<file path="config.mk">
export PLATFORM = asap7
export DESIGN_NAME = multicycle_controller
export DESIGN_NICKNAME = d
export VERILOG_FILES = /design/src/rtl/mips_ctrl_pkg.sv /design/src/rtl/alu_op_decoder.sv /design/src/rtl/multicycle_controller.sv
export SDC_FILE = /design/constraint.sdc
export NUM_CORES = 1
export LEC_CHECK = 0
export ABC_CLOCK_PERIOD_IN_PS = 465
export BUFFER_PORTS_ARGS = -buffer_cell BUFx4_ASAP7_75t_R
export CORE_ASPECT_RATIO = 0.75
export CORE_MARGIN = 1
export CORE_UTILIZATION = 55
export CORNER = BC
export DETAILED_ROUTE_END_ITERATION = 8
export PLACE_DENSITY = 0.89
export SLEW_MARGIN = 40
export SYNTH_ARGS = -nofsm -noshare
export SYNTH_HDL_FRONTEND = slang
export SYNTH_SLANG_ARGS = --single-unit
</file>
<file path="constraint.sdc">
# times in ps, capacitances in fF
create_clock -name Clk -period 465 [get_ports Clk]
set_clock_uncertainty 10 [all_clocks]
set_input_delay 46.5 -clock Clk [delete_from_list [all_inputs] [get_ports Clk]]
set_output_delay 46.5 -clock Clk [all_outputs]
set_load 3 [all_outputs]
</file>
<file path="src/rtl/mips_ctrl_pkg.sv">
`default_nettype none
// mips_ctrl_pkg: state, opcode, funct and control-field encodings shared by the
// multi-cycle MIPS controller.  Revision 1.0
package mips_ctrl_pkg;

  typedef enum logic [3:0] {
    S_IDLE      = 4'd0,
    S_FETCH     = 4'd1,
    S_DECODE    = 4'd2,
    S_MEM_ADDR  = 4'd3,
    S_MEM_READ  = 4'd4,
    S_MEM_WRITE = 4'd5,
    S_MEM_WB    = 4'd6,
    S_R_EXEC    = 4'd7,
    S_R_WB      = 4'd8,
    S_I_EXEC    = 4'd9,
    S_I_WB      = 4'd10,
    S_BRANCH    = 4'd11,
    S_JUMP      = 4'd12,
    S_JAL       = 4'd13,
    S_JR        = 4'd14,
    S_FAULT     = 4'd15
  } state_e;

  localparam logic [5:0] OP_RTYPE  = 6'b000000;
  localparam logic [5:0] OP_REGIMM = 6'b000001;
  localparam logic [5:0] OP_J      = 6'b000010;
  localparam logic [5:0] OP_JAL    = 6'b000011;
  localparam logic [5:0] OP_BEQ    = 6'b000100;
  localparam logic [5:0] OP_BNE    = 6'b000101;
  localparam logic [5:0] OP_BLEZ   = 6'b000110;
  localparam logic [5:0] OP_BGTZ   = 6'b000111;
  localparam logic [5:0] OP_ADDI   = 6'b001000;
  localparam logic [5:0] OP_SLTI   = 6'b001010;
  localparam logic [5:0] OP_ANDI   = 6'b001100;
  localparam logic [5:0] OP_ORI    = 6'b001101;
  localparam logic [5:0] OP_XORI   = 6'b001110;
  localparam logic [5:0] OP_LB     = 6'b100000;
  localparam logic [5:0] OP_LH     = 6'b100001;
  localparam logic [5:0] OP_LW     = 6'b100011;
  localparam logic [5:0] OP_SB     = 6'b101000;
  localparam logic [5:0] OP_SH     = 6'b101001;
  localparam logic [5:0] OP_SW     = 6'b101011;

  localparam logic [5:0] FN_SLL  = 6'b000000;
  localparam logic [5:0] FN_SRL  = 6'b000010;
  localparam logic [5:0] FN_JR   = 6'b001000;
  localparam logic [5:0] FN_MULT = 6'b011000;
  localparam logic [5:0] FN_ADD  = 6'b100000;
  localparam logic [5:0] FN_SUB  = 6'b100010;
  localparam logic [5:0] FN_AND  = 6'b100100;
  localparam logic [5:0] FN_OR   = 6'b100101;
  localparam logic [5:0] FN_XOR  = 6'b100110;
  localparam logic [5:0] FN_NOR  = 6'b100111;
  localparam logic [5:0] FN_SLT  = 6'b101010;

  localparam logic [4:0] RT_BLTZ = 5'b00000;
  localparam logic [4:0] RT_BGEZ = 5'b00001;

  localparam logic [4:0] ALU_NONE = 5'b00000;
  localparam logic [4:0] ALU_ADD  = 5'b00001;
  localparam logic [4:0] ALU_SUB  = 5'b00010;
  localparam logic [4:0] ALU_MULT = 5'b00011;
  localparam logic [4:0] ALU_SLL  = 5'b00100;
  localparam logic [4:0] ALU_SRL  = 5'b00101;
  localparam logic [4:0] ALU_AND  = 5'b00110;
  localparam logic [4:0] ALU_OR   = 5'b00111;
  localparam logic [4:0] ALU_XOR  = 5'b01000;
  localparam logic [4:0] ALU_BEQ  = 5'b01100;
  localparam logic [4:0] ALU_NOR  = 5'b01101;
  localparam logic [4:0] ALU_SLT  = 5'b01110;
  localparam logic [4:0] ALU_BNE  = 5'b01111;
  localparam logic [4:0] ALU_BGTZ = 5'b10000;
  localparam logic [4:0] ALU_BLEZ = 5'b10001;

  localparam logic [1:0] MSZ_WORD = 2'b00;
  localparam logic [1:0] MSZ_HALF = 2'b01;
  localparam logic [1:0] MSZ_BYTE = 2'b10;

  localparam logic [1:0] PCS_INC    = 2'b00;
  localparam logic [1:0] PCS_BRANCH = 2'b01;
  localparam logic [1:0] PCS_JUMP   = 2'b10;
  localparam logic [1:0] PCS_REG    = 2'b11;

  localparam logic [1:0] RD_RT = 2'b00;
  localparam logic [1:0] RD_RD = 2'b01;
  localparam logic [1:0] RD_RA = 2'b10;

  localparam logic [1:0] M2R_ALU = 2'b00;
  localparam logic [1:0] M2R_MDR = 2'b01;
  localparam logic [1:0] M2R_PC  = 2'b10;

  localparam logic [1:0] SRCB_RT   = 2'b00;
  localparam logic [1:0] SRCB_FOUR = 2'b01;
  localparam logic [1:0] SRCB_IMM  = 2'b10;

  // Access width comes from the low two opcode bits of loads and stores.
  function automatic logic [1:0] mem_size(input logic [5:0] op);
    case (op[1:0])
      2'b11:   return MSZ_WORD;
      2'b01:   return MSZ_HALF;
      default: return MSZ_BYTE;
    endcase
  endfunction

endpackage
`default_nettype wire

</file>
<file path="src/rtl/alu_op_decoder.sv">
`default_nettype none
// alu_op_decoder: maps opcode/funct/rt to the 5-bit ALUControl code and flags
// encodings the controller does not support.  Revision 1.0
module alu_op_decoder
  import mips_ctrl_pkg::*;
(
  input  logic [5:0] opcode_i,
  input  logic [5:0] funct_i,
  input  logic [4:0] rt_i,
  output logic [4:0] alu_code_o,
  output logic       valid_o
);

  always_comb begin
    alu_code_o = ALU_NONE;
    valid_o    = 1'b1;
    case (opcode_i)
      OP_RTYPE: begin
        case (funct_i)
          FN_ADD:  alu_code_o = ALU_ADD;
          FN_SUB:  alu_code_o = ALU_SUB;
          FN_MULT: alu_code_o = ALU_MULT;
          FN_SLL:  alu_code_o = ALU_SLL;
          FN_SRL:  alu_code_o = ALU_SRL;
          FN_AND:  alu_code_o = ALU_AND;
          FN_OR:   alu_code_o = ALU_OR;
          FN_XOR:  alu_code_o = ALU_XOR;
          FN_NOR:  alu_code_o = ALU_NOR;
          FN_SLT:  alu_code_o = ALU_SLT;
          FN_JR:   alu_code_o = ALU_NONE;
          default: valid_o    = 1'b0;
        endcase
      end
      OP_LB, OP_LH, OP_LW, OP_SB, OP_SH, OP_SW: alu_code_o = ALU_ADD;
      OP_ADDI: alu_code_o = ALU_ADD;
      OP_ANDI: alu_code_o = ALU_AND;
      OP_ORI:  alu_code_o = ALU_OR;
      OP_XORI: alu_code_o = ALU_XOR;
      OP_SLTI: alu_code_o = ALU_SLT;
      OP_BEQ:  alu_code_o = ALU_BEQ;
      OP_BNE:  alu_code_o = ALU_BNE;
      OP_BGTZ: alu_code_o = ALU_BGTZ;
      OP_BLEZ: alu_code_o = ALU_BLEZ;
      // bltz shares the beq compare, bgez shares the bne compare
      OP_REGIMM: begin
        if (rt_i == RT_BLTZ)      alu_code_o = ALU_BEQ;
        else if (rt_i == RT_BGEZ) alu_code_o = ALU_BNE;
        else                      valid_o    = 1'b0;
      end
      OP_J, OP_JAL: alu_code_o = ALU_NONE;
      default: valid_o = 1'b0;
    endcase
  end

endmodule
`default_nettype wire

</file>
<file path="src/rtl/multicycle_controller.sv">
`default_nettype none
// multicycle_controller: multi-cycle MIPS control FSM with memory-ready
// handshake, access timeout and sticky fault.  Revision 1.0
module multicycle_controller
  import mips_ctrl_pkg::*;
#(
  parameter int MEM_TIMEOUT = 16
) (
  input  logic        Clk,
  input  logic        Reset,
  input  logic [31:0] Instruction,
  input  logic        BranchCond,
  input  logic        MemReady,
  output logic        PCWrite,
  output logic        IRWrite,
  output logic        IorD,
  output logic        MemRead,
  output logic        MemWrite,
  output logic [1:0]  MemSize,
  output logic        RegWrite,
  output logic [1:0]  RegDst,
  output logic [1:0]  MemToReg,
  output logic        ALUSrcA,
  output logic [1:0]  ALUSrcB,
  output logic [1:0]  PCSource,
  output logic [4:0]  ALUControl,
  output logic        Fault,
  output logic [3:0]  State
);

  localparam int             CW        = (MEM_TIMEOUT > 1) ? $clog2(MEM_TIMEOUT) : 1;
  localparam logic [CW-1:0]  CNT_LIMIT = CW'(MEM_TIMEOUT - 1);

  state_e          state_q, state_d;
  logic [CW-1:0]   cnt_q, cnt_d;
  logic [5:0]      w_opcode;
  logic [4:0]      w_alu_code;
  logic            w_alu_valid;

  assign w_opcode = Instruction[31:26];

  alu_op_decoder u_alu_dec (
    .opcode_i   (w_opcode),
    .funct_i    (Instruction[5:0]),
    .rt_i       (Instruction[20:16]),
    .alu_code_o (w_alu_code),
    .valid_o    (w_alu_valid)
  );

  always_ff @(posedge Clk) begin
    if (!Reset) begin
      state_q <= S_IDLE;
      cnt_q   <= '0;
    end else begin
      state_q <= state_d;
      cnt_q   <= cnt_d;
    end
  end

  // The wait counter only survives while a memory state keeps waiting, so
  // every entry into FETCH/MEM_READ/MEM_WRITE starts it from zero.
  always_comb begin
    state_d = state_q;
    cnt_d   = '0;
    case (state_q)
      S_IDLE: state_d = S_FETCH;
      S_FETCH, S_MEM_READ, S_MEM_WRITE: begin
        if (MemReady) begin
          if (state_q == S_FETCH)         state_d = S_DECODE;
          else if (state_q == S_MEM_READ) state_d = S_MEM_WB;
          else                            state_d = S_FETCH;
        end else if (cnt_q == CNT_LIMIT) begin
          state_d = S_FAULT;
        end else begin
          cnt_d = cnt_q + CW'(1);
        end
      end
      S_DECODE: begin
        if (Instruction == 32'd0) begin
          state_d = S_FETCH;
        end else if (!w_alu_valid) begin
          state_d = S_FAULT;
        end else begin
          case (w_opcode)
            OP_RTYPE: state_d = (Instruction[5:0] == FN_JR) ? S_JR : S_R_EXEC;
            OP_LB, OP_LH, OP_LW, OP_SB, OP_SH, OP_SW: state_d = S_MEM_ADDR;
            OP_ADDI, OP_ANDI, OP_ORI, OP_XORI, OP_SLTI: state_d = S_I_EXEC;
            OP_BEQ, OP_BNE, OP_BGTZ, OP_BLEZ, OP_REGIMM: state_d = S_BRANCH;
            OP_J:    state_d = S_JUMP;
            OP_JAL:  state_d = S_JAL;
            default: state_d = S_FAULT;
          endcase
        end
      end
      // Store opcodes are the 101xxx group; opcode bit 3 separates them.
      S_MEM_ADDR: state_d = Instruction[29] ? S_MEM_WRITE : S_MEM_READ;
      S_R_EXEC:   state_d = S_R_WB;
      S_I_EXEC:   state_d = S_I_WB;
      S_MEM_WB, S_R_WB, S_I_WB, S_BRANCH, S_JUMP, S_JAL, S_JR: state_d = S_FETCH;
      S_FAULT:    state_d = S_FAULT;
      default:    state_d = S_FAULT;
    endcase
  end

  always_comb begin
    PCWrite    = 1'b0;
    IRWrite    = 1'b0;
    IorD       = 1'b0;
    MemRead    = 1'b0;
    MemWrite   = 1'b0;
    MemSize    = MSZ_WORD;
    RegWrite   = 1'b0;
    RegDst     = RD_RT;
    MemToReg   = M2R_ALU;
    ALUSrcA    = 1'b0;
    ALUSrcB    = SRCB_RT;
    PCSource   = PCS_INC;
    ALUControl = ALU_NONE;
    Fault      = 1'b0;
    case (state_q)
      S_FETCH: begin
        MemRead    = 1'b1;
        ALUSrcB    = SRCB_FOUR;
        ALUControl = ALU_ADD;
        PCWrite    = MemReady;
        IRWrite    = MemReady;
      end
      S_DECODE: begin
        ALUSrcB    = SRCB_IMM;
        ALUControl = ALU_ADD;
      end
      S_MEM_ADDR: begin
        ALUSrcA    = 1'b1;
        ALUSrcB    = SRCB_IMM;
        ALUControl = ALU_ADD;
      end
      S_MEM_READ: begin
        IorD    = 1'b1;
        MemRead = 1'b1;
        MemSize = mem_size(w_opcode);
      end
      S_MEM_WRITE: begin
        IorD     = 1'b1;
        MemWrite = 1'b1;
        MemSize  = mem_size(w_opcode);
      end
      S_MEM_WB: begin
        RegWrite = 1'b1;
        MemToReg = M2R_MDR;
      end
      S_R_EXEC: begin
        ALUSrcA    = 1'b1;
        ALUControl = w_alu_code;
      end
      S_R_WB: begin
        RegWrite   = 1'b1;
        RegDst     = RD_RD;
        ALUControl = w_alu_code;
      end
      S_I_EXEC: begin
        ALUSrcA    = 1'b1;
        ALUSrcB    = SRCB_IMM;
        ALUControl = w_alu_code;
      end
      S_I_WB: begin
        RegWrite   = 1'b1;
        ALUControl = w_alu_code;
      end
      S_BRANCH: begin
        ALUSrcA    = 1'b1;
        PCSource   = PCS_BRANCH;
        PCWrite    = BranchCond;
        ALUControl = w_alu_code;
      end
      S_JUMP: begin
        PCWrite  = 1'b1;
        PCSource = PCS_JUMP;
      end
      S_JAL: begin
        PCWrite  = 1'b1;
        PCSource = PCS_JUMP;
        RegWrite = 1'b1;
        RegDst   = RD_RA;
        MemToReg = M2R_PC;
      end
      S_JR: begin
        PCWrite  = 1'b1;
        PCSource = PCS_REG;
      end
      S_FAULT: Fault = 1'b1;
      default: ;
    endcase
  end

  assign State = state_q;

endmodule
`default_nettype wire

</file>
==> flow_summary.ini, run 1 <==
[placement]
place_area_um2 = 26.3
place_hpwl_um = 398
gp_congestion = 0.542
portBuffers = 62
dp.cells = 282
pre_cts_ws_ps = 188

[logic_synthesis]
synth_seq_cells = 8
synth.cell_area_um2 = 20.9
async_flop_share = 0
netlist_instances = 201
synth_warnings = 1
synth_nets = 237
synth.avg_cell_area_um2 = 0.104
synth_ff_type = DFFHQNx1
seq_area_frac_synth = 0.111
synth.distinct_cells = 36

[final_layout]
ff_latch_area_um2 = 2.33
layout_common_cells = BUFx4 (62), AO21x1 (21), NAND2x1 (18)
mostFrequentLayoutCell = BUFx4
multi_input_area_um2 = 15.6
area_delta_synth_final_pct = 26.6
antenna-diode-count = 0
fillCellCount = 208
final_nets = 285
instances_no_fill = 285
post-route-util = 0.730
layout-drive-gt1-share = 0.457
final_cell_area_um2 = 26.5

[flow_run]
drv_cap = 0

[min_path]
holdCritStartpoint = Reset
hold_class = primary input to flop
min_to = State[0]
min_path_cells = 3

[timing]
fmax_mhz = 3230
tns_ps = 0
min_period_ps = 310
hold_viol_final = 0
slew_viol_final = 0
tightest_slew_ps = 105
layout_worst_path_cycle_share = 0.667
worst_slack_ps = 155
setup_viol = 0
relSlewSlack = 0.671
holdWs_ps = 28.9
rsz0062_at_grt = false

[detailed_routing]
vias = 2025
drc_errors = 0
drtAntennaViolNets = 0
routed_wl_um = 483
m2Wirelength_um = 193
wl_m4_um = 77
wl_m3_um = 191
vias_per_cell = 7.11
wl_per_cell_um = 1.69
dr.pass1.iters = 4
initialDrtViolationCount = 29

[worst_setup_path]
cp-start-kind = flop
reg2reg_depth = 5
worstPathArrival_ps = 254
criticalPathCategory = flop to output port
end_kind = output port
reg2reg_to = State[0]
critPathMaxFanout = 18
ff2ff_setup_slack_ps = 244
reg2reg_from = State[0]
required_ps = 409

[clock_network]
clk_latency_ps = 27
cts_tree = done
root_buffer = BUFx2
cts.clk_slew.worst_paths_ps = 11
cts.sinks = 8
post-cts-setup-buffers = 0
cts_buffers = 3
cts_hold_buf = 0
cts.repair.resized = 0
clock_path_buffers = 2
htree_levels = 1

[power]
power_density_mw_per_mm2 = 12000
p_leak_nw = 18.1
finalPower_mw = 0.318
peakVddDrop_uv = 4360

[floorplan]
die_area_um2 = 67.0
die_w_um = 9.12
io_pins = 63
num_rows = 19
initial_core_util = 0.577
die_height_um = 7.34
core-area_um2 = 36.3

[global_routing]
grt_pass1_vias = 1812
grt_pass1_wl_um = 800
grt_start_max_net_pins = 19
grtUsageTotal = 0.0896
overflow = 0

[outcome]
status = completed
## report_power, final
part	internal (mW)	total, mW	leakage [nW]	switching (mW)
Clock	0.00864	0.0174	0.130	0.00872
Sequential	0.0388	0.0686	1.30	0.0298
Combinational	0.127	0.232	16.6	0.105
Total	0.175	0.318	18.1	0.143
## worst max-delay path, stage by stage, from the launching register on
cell and delay, ps:
DFFHQNx1 77, INVx1 29, NAND2x1 28, OAI21x1 20, AO33x2 31, AO21x1 17
BUFx4 20
## kinds of logic after synthesis
| family | count (synthesis) | share of synthesized area |
|---|---|---|
| simple gates | 94 | 0.422 |
| xor+xnor | 3 | 0.0230 |
| compound gates | 58 | 0.301 |
| buf+inv | 38 | 0.142 |
| flops | 8 | 0.111 |
## synthesized netlist by cell type, types with 2 or more instances
library cell,n,share of area
BUFx8,3,0.025
AND4x2,2,0.011
OA211x2,5,0.028
OR3x2,2,0.0098
AND5x1,2,0.011
AOI21x1,2,0.011
NOR2x1,13,0.054
NAND2x1,18,0.075
DFFHQNx1,8,0.11
INVx1,17,0.036
AND2x2,13,0.054
OR4x2,3,0.017
OA21x2,9,0.044
XOR2x2,3,0.023
AO21x1,21,0.088
AOI211x1,2,0.017
AND4x1,4,0.020
OR4x1,8,0.039
BUFx6f,5,0.035
AND3x1,13,0.054
OR2x4,2,0.011
OR2x2,3,0.013
OR3x1,7,0.029
OR5x1,2,0.011
AO32x1,5,0.028
OAI21x1,9,0.050
AO33x2,2,0.014
BUFx2,10,0.035
## worst max-delay path by stage
| stage | from | endpoint | cells after the start |
|---|---|---|---|
| after floorplan | Instruction[31] | ALUControl[2] | 6 |
| after global placement | State[3] | ALUControl[0] | 6 |
| after detailed placement | State[3] | ALUControl[0] | 6 |
| after CTS | State[3] | ALUControl[0] | 6 |
| after global routing | State[3] | ALUControl[0] | 6 |
| final | State[3] | ALUControl[0] | 6 |
## final cells by class
class | count | share of cell area
Sequential cell | 8 | 0.0881
Timing Repair Buffer | 62 | 0.239
Tap cell | 38 | 0.0419
Inverter | 19 | 0.0330
Clock buffer | 3 | 0.00826
Multi-Input combinational cell | 155 | 0.590
## registers in the layout, indices dropped and copies added, names as in the netlist
| name | cells |
|---|---|
| cnt_q | 4 |
| State | 4 |
## metal layers
metal | vias to the layer above | GRT usage | share of wire
M1 | 814 | - | -
M2 | 995 | 0.224 | 0.40
M3 | 182 | 0.149 | 0.40
M4 | 34 | 0.0387 | 0.16
M5 | 0 | 0.0239 | 0.043
M6 | 0 | 0 | 0
M7 | - | 0 | 0
No activity file was read; power rests on OpenSTA's default activity.
==> inputs of run 2 (changes only) <==
Settings changed: ABC_CLOCK_PERIOD_IN_PS 465 to 310, CORE_UTILIZATION 55 to 51, PLACE_DENSITY 0.89 to 0.84.
Clock period 465 ps to 310 ps, I/O delays scaled along.
==> run 2 against run 1 <==
  * Routed wire length rose by 2.7%
  * Critical path depth did not move
  * Sequential share of layout area fell by 0.11 points
  * Register-to-register slack got worse by 150 ps
  * Clock power rose by 47%
  * Sequential power rose by 24%
  * Clock-buffer cell count did not move
==> flow_summary.ini, run 2 (synthesis results as in run 1) <==
[outcome]
status = completed

[worst_setup_path]
worstPathArrival_ps = 218
cp_num_buf_inv = 2
criticalPathCategory = flop to output port
slowest_stage = DFFHQNx1
required_ps = 269
ff2ff_setup_slack_ps = 97
reg2reg_depth = 5
end_kind = output port
crit_end = ALUControl[0]
cp_slowest_stage_delay_ps = 65
critPathLaunch = State[2]
path_delay_family = flip-flops
reg2reg_to = State[1]
crit_chain = INVx3 > NAND2x1 > OAI21x1 > AO33x2 > AO21x1 > BUFx4
cp-start-kind = flop
worst-path-stages = 6
reg2reg_from = State[1]
critPathMaxFanout = 10

[power]
sw_frac_of_total = 0.448
finalPower_mw = 0.485
power_density_mw_per_mm2 = 18100
switchingPower_mw = 0.217
p_clk_frac = 0.053
power_frac_seq = 0.175
p_leak_nw = 18.4
p_int_mw = 0.267
power_frac_comb = 0.772
peakVddDrop_uv = 7190

[timing]
min_period_ps = 259
holdWs_ps = 13.4
tns_ps = 0
setup_viol = 0
rsz0062_at_grt = false
tightest_slew_ps = 93.4
layout_worst_path_cycle_share = 0.837
fmax_mhz = 3850
hold_viol_final = 0
slew_viol_final = 0
worst_slack_ps = 50.5
relSlewSlack = 0.708

[floorplan]
die_height_um = 7.55
num_rows = 20
io_pins = 63
core-area_um2 = 39.7
initial_core_util = 0.528
die_w_um = 9.40
die_area_um2 = 70.9

[placement]
place_hpwl_um = 419
gp_congestion = 0.518
place_area_um2 = 26.6
portBuffers = 62
pre_cts_ws_ps = 78.4

[global_routing]
grtUsageTotal = 0.0844
grt_pass1_wl_um = 813
grt_pass1_vias = 1865
grt_start_max_net_pins = 18
overflow = 0

[detailed_routing]
drtAntennaViolNets = 0
drc_errors = 0
routed_wl_um = 496
vias = 2053
vias_per_cell = 7.08
dr.pass1.iters = 4
initialDrtViolationCount = 51
wl_per_cell_um = 1.71

[final_layout]
area_delta_synth_final_pct = 28.1
final_nets = 288
mostFrequentLayoutCell = BUFx4
final_cell_area_um2 = 26.8
layout_common_cells = BUFx4 (62), AO21x1 (21), NAND2x1 (18)
antenna-diode-count = 0
layout-drive-gt1-share = 0.464

[clock_network]
cts_tree = done
cts_hold_buf = 0
clk_latency_ps = 27
cts.sinks = 8
cts.clk_slew.worst_paths_ps = 11
root_buffer = BUFx2
cts.repair.resized = 0
htree_levels = 1
clock_path_buffers = 2
post-cts-setup-buffers = 0
cts_buffers = 3

[flow_run]
drv_cap = 0

[min_path]
hold_class = primary input to flop
-- run 2: cell count changes in the layout (fill, tap and decap cells not counted), sizes merged --
cell  change
BUF       +3
-- run 2: area by class of cell --
type | count | area (um^2)
Multi-Input combinational cell | 155 | 15.6
Fill cell | 237 | 12.9
Timing Repair Buffer | 65 | 6.59
Sequential cell | 8 | 2.33
Tap cell | 40 | 1.17
Inverter | 19 | 0.875
Clock buffer | 3 | 0.219
-- run 2: power groups by stage --
stage | combinational [mW] | sequential (mW) | clock (mW)
after floorplan | 0.321 | 0.0656 | 0
after detailed placement | 0.374 | 0.0858 | 0
after CTS | 0.374 | 0.0846 | 0.0260
final | 0.374 | 0.0849 | 0.0256
after global routing | 0.387 | 0.0860 | 0.0278
after global placement | 0.373 | 0.0860 | 0
-- run 2: how the worst min path moves through the flow --
| stage | from | depth (start not counted) | slack, ps | endpoint |
|---|---|---|---|---|
| 3_3_place_gp | cnt_q[0] | 1 | 35 | cnt_q[0] |
| 4_1_cts | Reset | 3 | 13 | State[0] |
| 3_5_place_dp | cnt_q[0] | 1 | 36 | cnt_q[0] |
| 6_report | Reset | 3 | 13 | State[0] |
| 2_1_floorplan | cnt_q[0] | 1 | 34 | cnt_q[0] |
| 5_1_grt | Reset | 2 | 13 | cnt_q[1] |
-- run 2: per-layer routing --
metal	vias up	wire, um	GRT usage
M5	0	21	0.0230
M7	-	0	0
M1	820	-	-
M3	161	201	0.138
M6	0	0	0
M2	1045	200	0.216
M4	27	72	0.0389
-- run 2: tightest hold or removal path: stages --
cell	delay [ps]
BUFx4	19
OAI21x1	6
AOI21x1	5
-- run 2: metrics by stage --
stage               std cells   util
floorplan                 201      -
global route              290  0.676
CTS                       290  0.676
finish                    290  0.676
detailed placement        287  0.670
global placement          287  0.670
==> inputs of run 3 (changes only) <==
Settings changed: ABC_CLOCK_PERIOD_IN_PS 310 to 270.
Clock period 310 ps to 270 ps, I/O delays scaled along.
==> run 3 against run 2 <==
  * Final area is 0.65% higher
  * Worst setup slack lost 17 ps
  * Clock-buffer cell count stayed put
  * Critical path depth is the same
  * Critical endpoint unchanged
  * Largest power group unchanged
==> flow_summary.ini, run 3 (synthesis results as in run 1) <==
[clock_network]
cts.repair.resized = 0
cts.clk_slew.worst_paths_ps = 12
htree_levels = 1
cts_tree = done
cts_hold_buf = 0
clk_latency_ps = 28
root_buffer = BUFx2
post-cts-setup-buffers = 0
clock_path_buffers = 2
cts.sinks = 8
cts_buffers = 3

[final_layout]
multi_input_area_um2 = 15.6
ff_latch_area_um2 = 2.33
layout-drive-gt1-share = 0.468
area_delta_synth_final_pct = 28.9
mostFrequentLayoutCell = BUFx4
fillCellCount = 247
layout_common_cells = BUFx4 (62), AO21x1 (21), NAND2x1 (18)
final_nets = 290
antenna-diode-count = 0
post-route-util = 0.680
final_cell_area_um2 = 27.0

[power]
peakVddDrop_uv = 7210
p_leak_nw = 18.6
finalPower_mw = 0.566
power_density_mw_per_mm2 = 21000

[worst_setup_path]
reg2reg_to = State[3]
criticalPathCategory = flop to output port
required_ps = 233
end_kind = output port
critPathMaxFanout = 9
worstPathArrival_ps = 200
reg2reg_from = State[1]
ff2ff_setup_slack_ps = 73
reg2reg_depth = 6
cp-start-kind = flop

[detailed_routing]
routed_wl_um = 532
m2Wirelength_um = 203
initialDrtViolationCount = 38
drtAntennaViolNets = 0
vias = 2123
wl_per_cell_um = 1.82
vias_per_cell = 7.27
dr.pass1.iters = 2
wl_m4_um = 78
drc_errors = 0
wl_m3_um = 228

[min_path]
min_to = State[0]
holdCritStartpoint = Reset
hold_class = primary input to flop
min_path_cells = 3

[timing]
relSlewSlack = 0.816
fmax_mhz = 4230
hold_viol_final = 0
tightest_slew_ps = 58.9
layout_worst_path_cycle_share = 0.876
setup_viol = 0
slew_viol_final = 0
min_period_ps = 237
rsz0062_at_grt = false
tns_ps = 0

[floorplan]
num_rows = 20
io_pins = 63
initial_core_util = 0.528
core-area_um2 = 39.7
die_height_um = 7.55
die_w_um = 9.40
die_area_um2 = 70.9

[global_routing]
grt_pass1_wl_um = 870
overflow = 0
use_m4 = 0.0348
grtUsageTotal = 0.0917
grtUsagem3 = 0.162
grt_start_max_net_pins = 18
m2_usage = 0.225
grt_pass1_vias = 1907
grt.busiest_layer = M2

[placement]
place_area_um2 = 26.8
gp_congestion = 0.529
place_hpwl_um = 444
portBuffers = 62

[flow_run]
drv_cap = 0

[outcome]
status = completed
run 3: cell count changes in the layout (fill, tap and decap cells not counted), sizes merged:
cell	before	now
BUF	68	70
run 3: area by class of cell:
cell class,instances,area share
timing repair buffer,67,0.251
inverter,19,0.0324
multi-input combinational,155,0.579
clock buffer,3,0.00811
sequential,8,0.0865
tap,40,0.0432
run 3: worst max path at each step:
stage	startpoint	to	depth (start not counted)
floorplan	Instruction[31]	State[1]	7
global placement	Instruction[29]	ALUControl[2]	7
detailed placement	Instruction[29]	ALUControl[2]	7
CTS	State[2]	ALUControl[0]	6
global route	State[2]	ALUControl[0]	6
finish	State[2]	ALUControl[0]	6
run 3: worst max-delay path, cell delays in order (launching register included):
cell	delay, ps
DFFHQNx1	51
INVx3	17
NAND2x1	20
OAI21x1	14
AO33x2	31
AO21x1	16
BUFx4	20
run 3: power by group:
group | total (mW) | switching, mW | internal (mW)
Sequential | 0.0892 | 0.0225 | 0.0667
Combinational | 0.447 | 0.216 | 0.230
Clock | 0.0302 | 0.0153 | 0.0149
run 3: stage by stage:
step	instances	hold slack, ps	setup WS, ps
final	292	9.35	33.4
after global routing	292	9.59	28.3
after CTS	292	9.18	34.7
after detailed placement	289	36.9	45.5
after global placement	289	36.0	46.5
after floorplan	201	33.6	65.2
run 3: per-layer routing:
| metal | share of wire | vias up |
|---|---|---|
| M1 | - | 824 |
| M2 | 0.38 | 1078 |
| M3 | 0.43 | 196 |
| M4 | 0.15 | 25 |
| M5 | 0.041 | 0 |
| M6 | 0 | 0 |
| M7 | 0 | - |
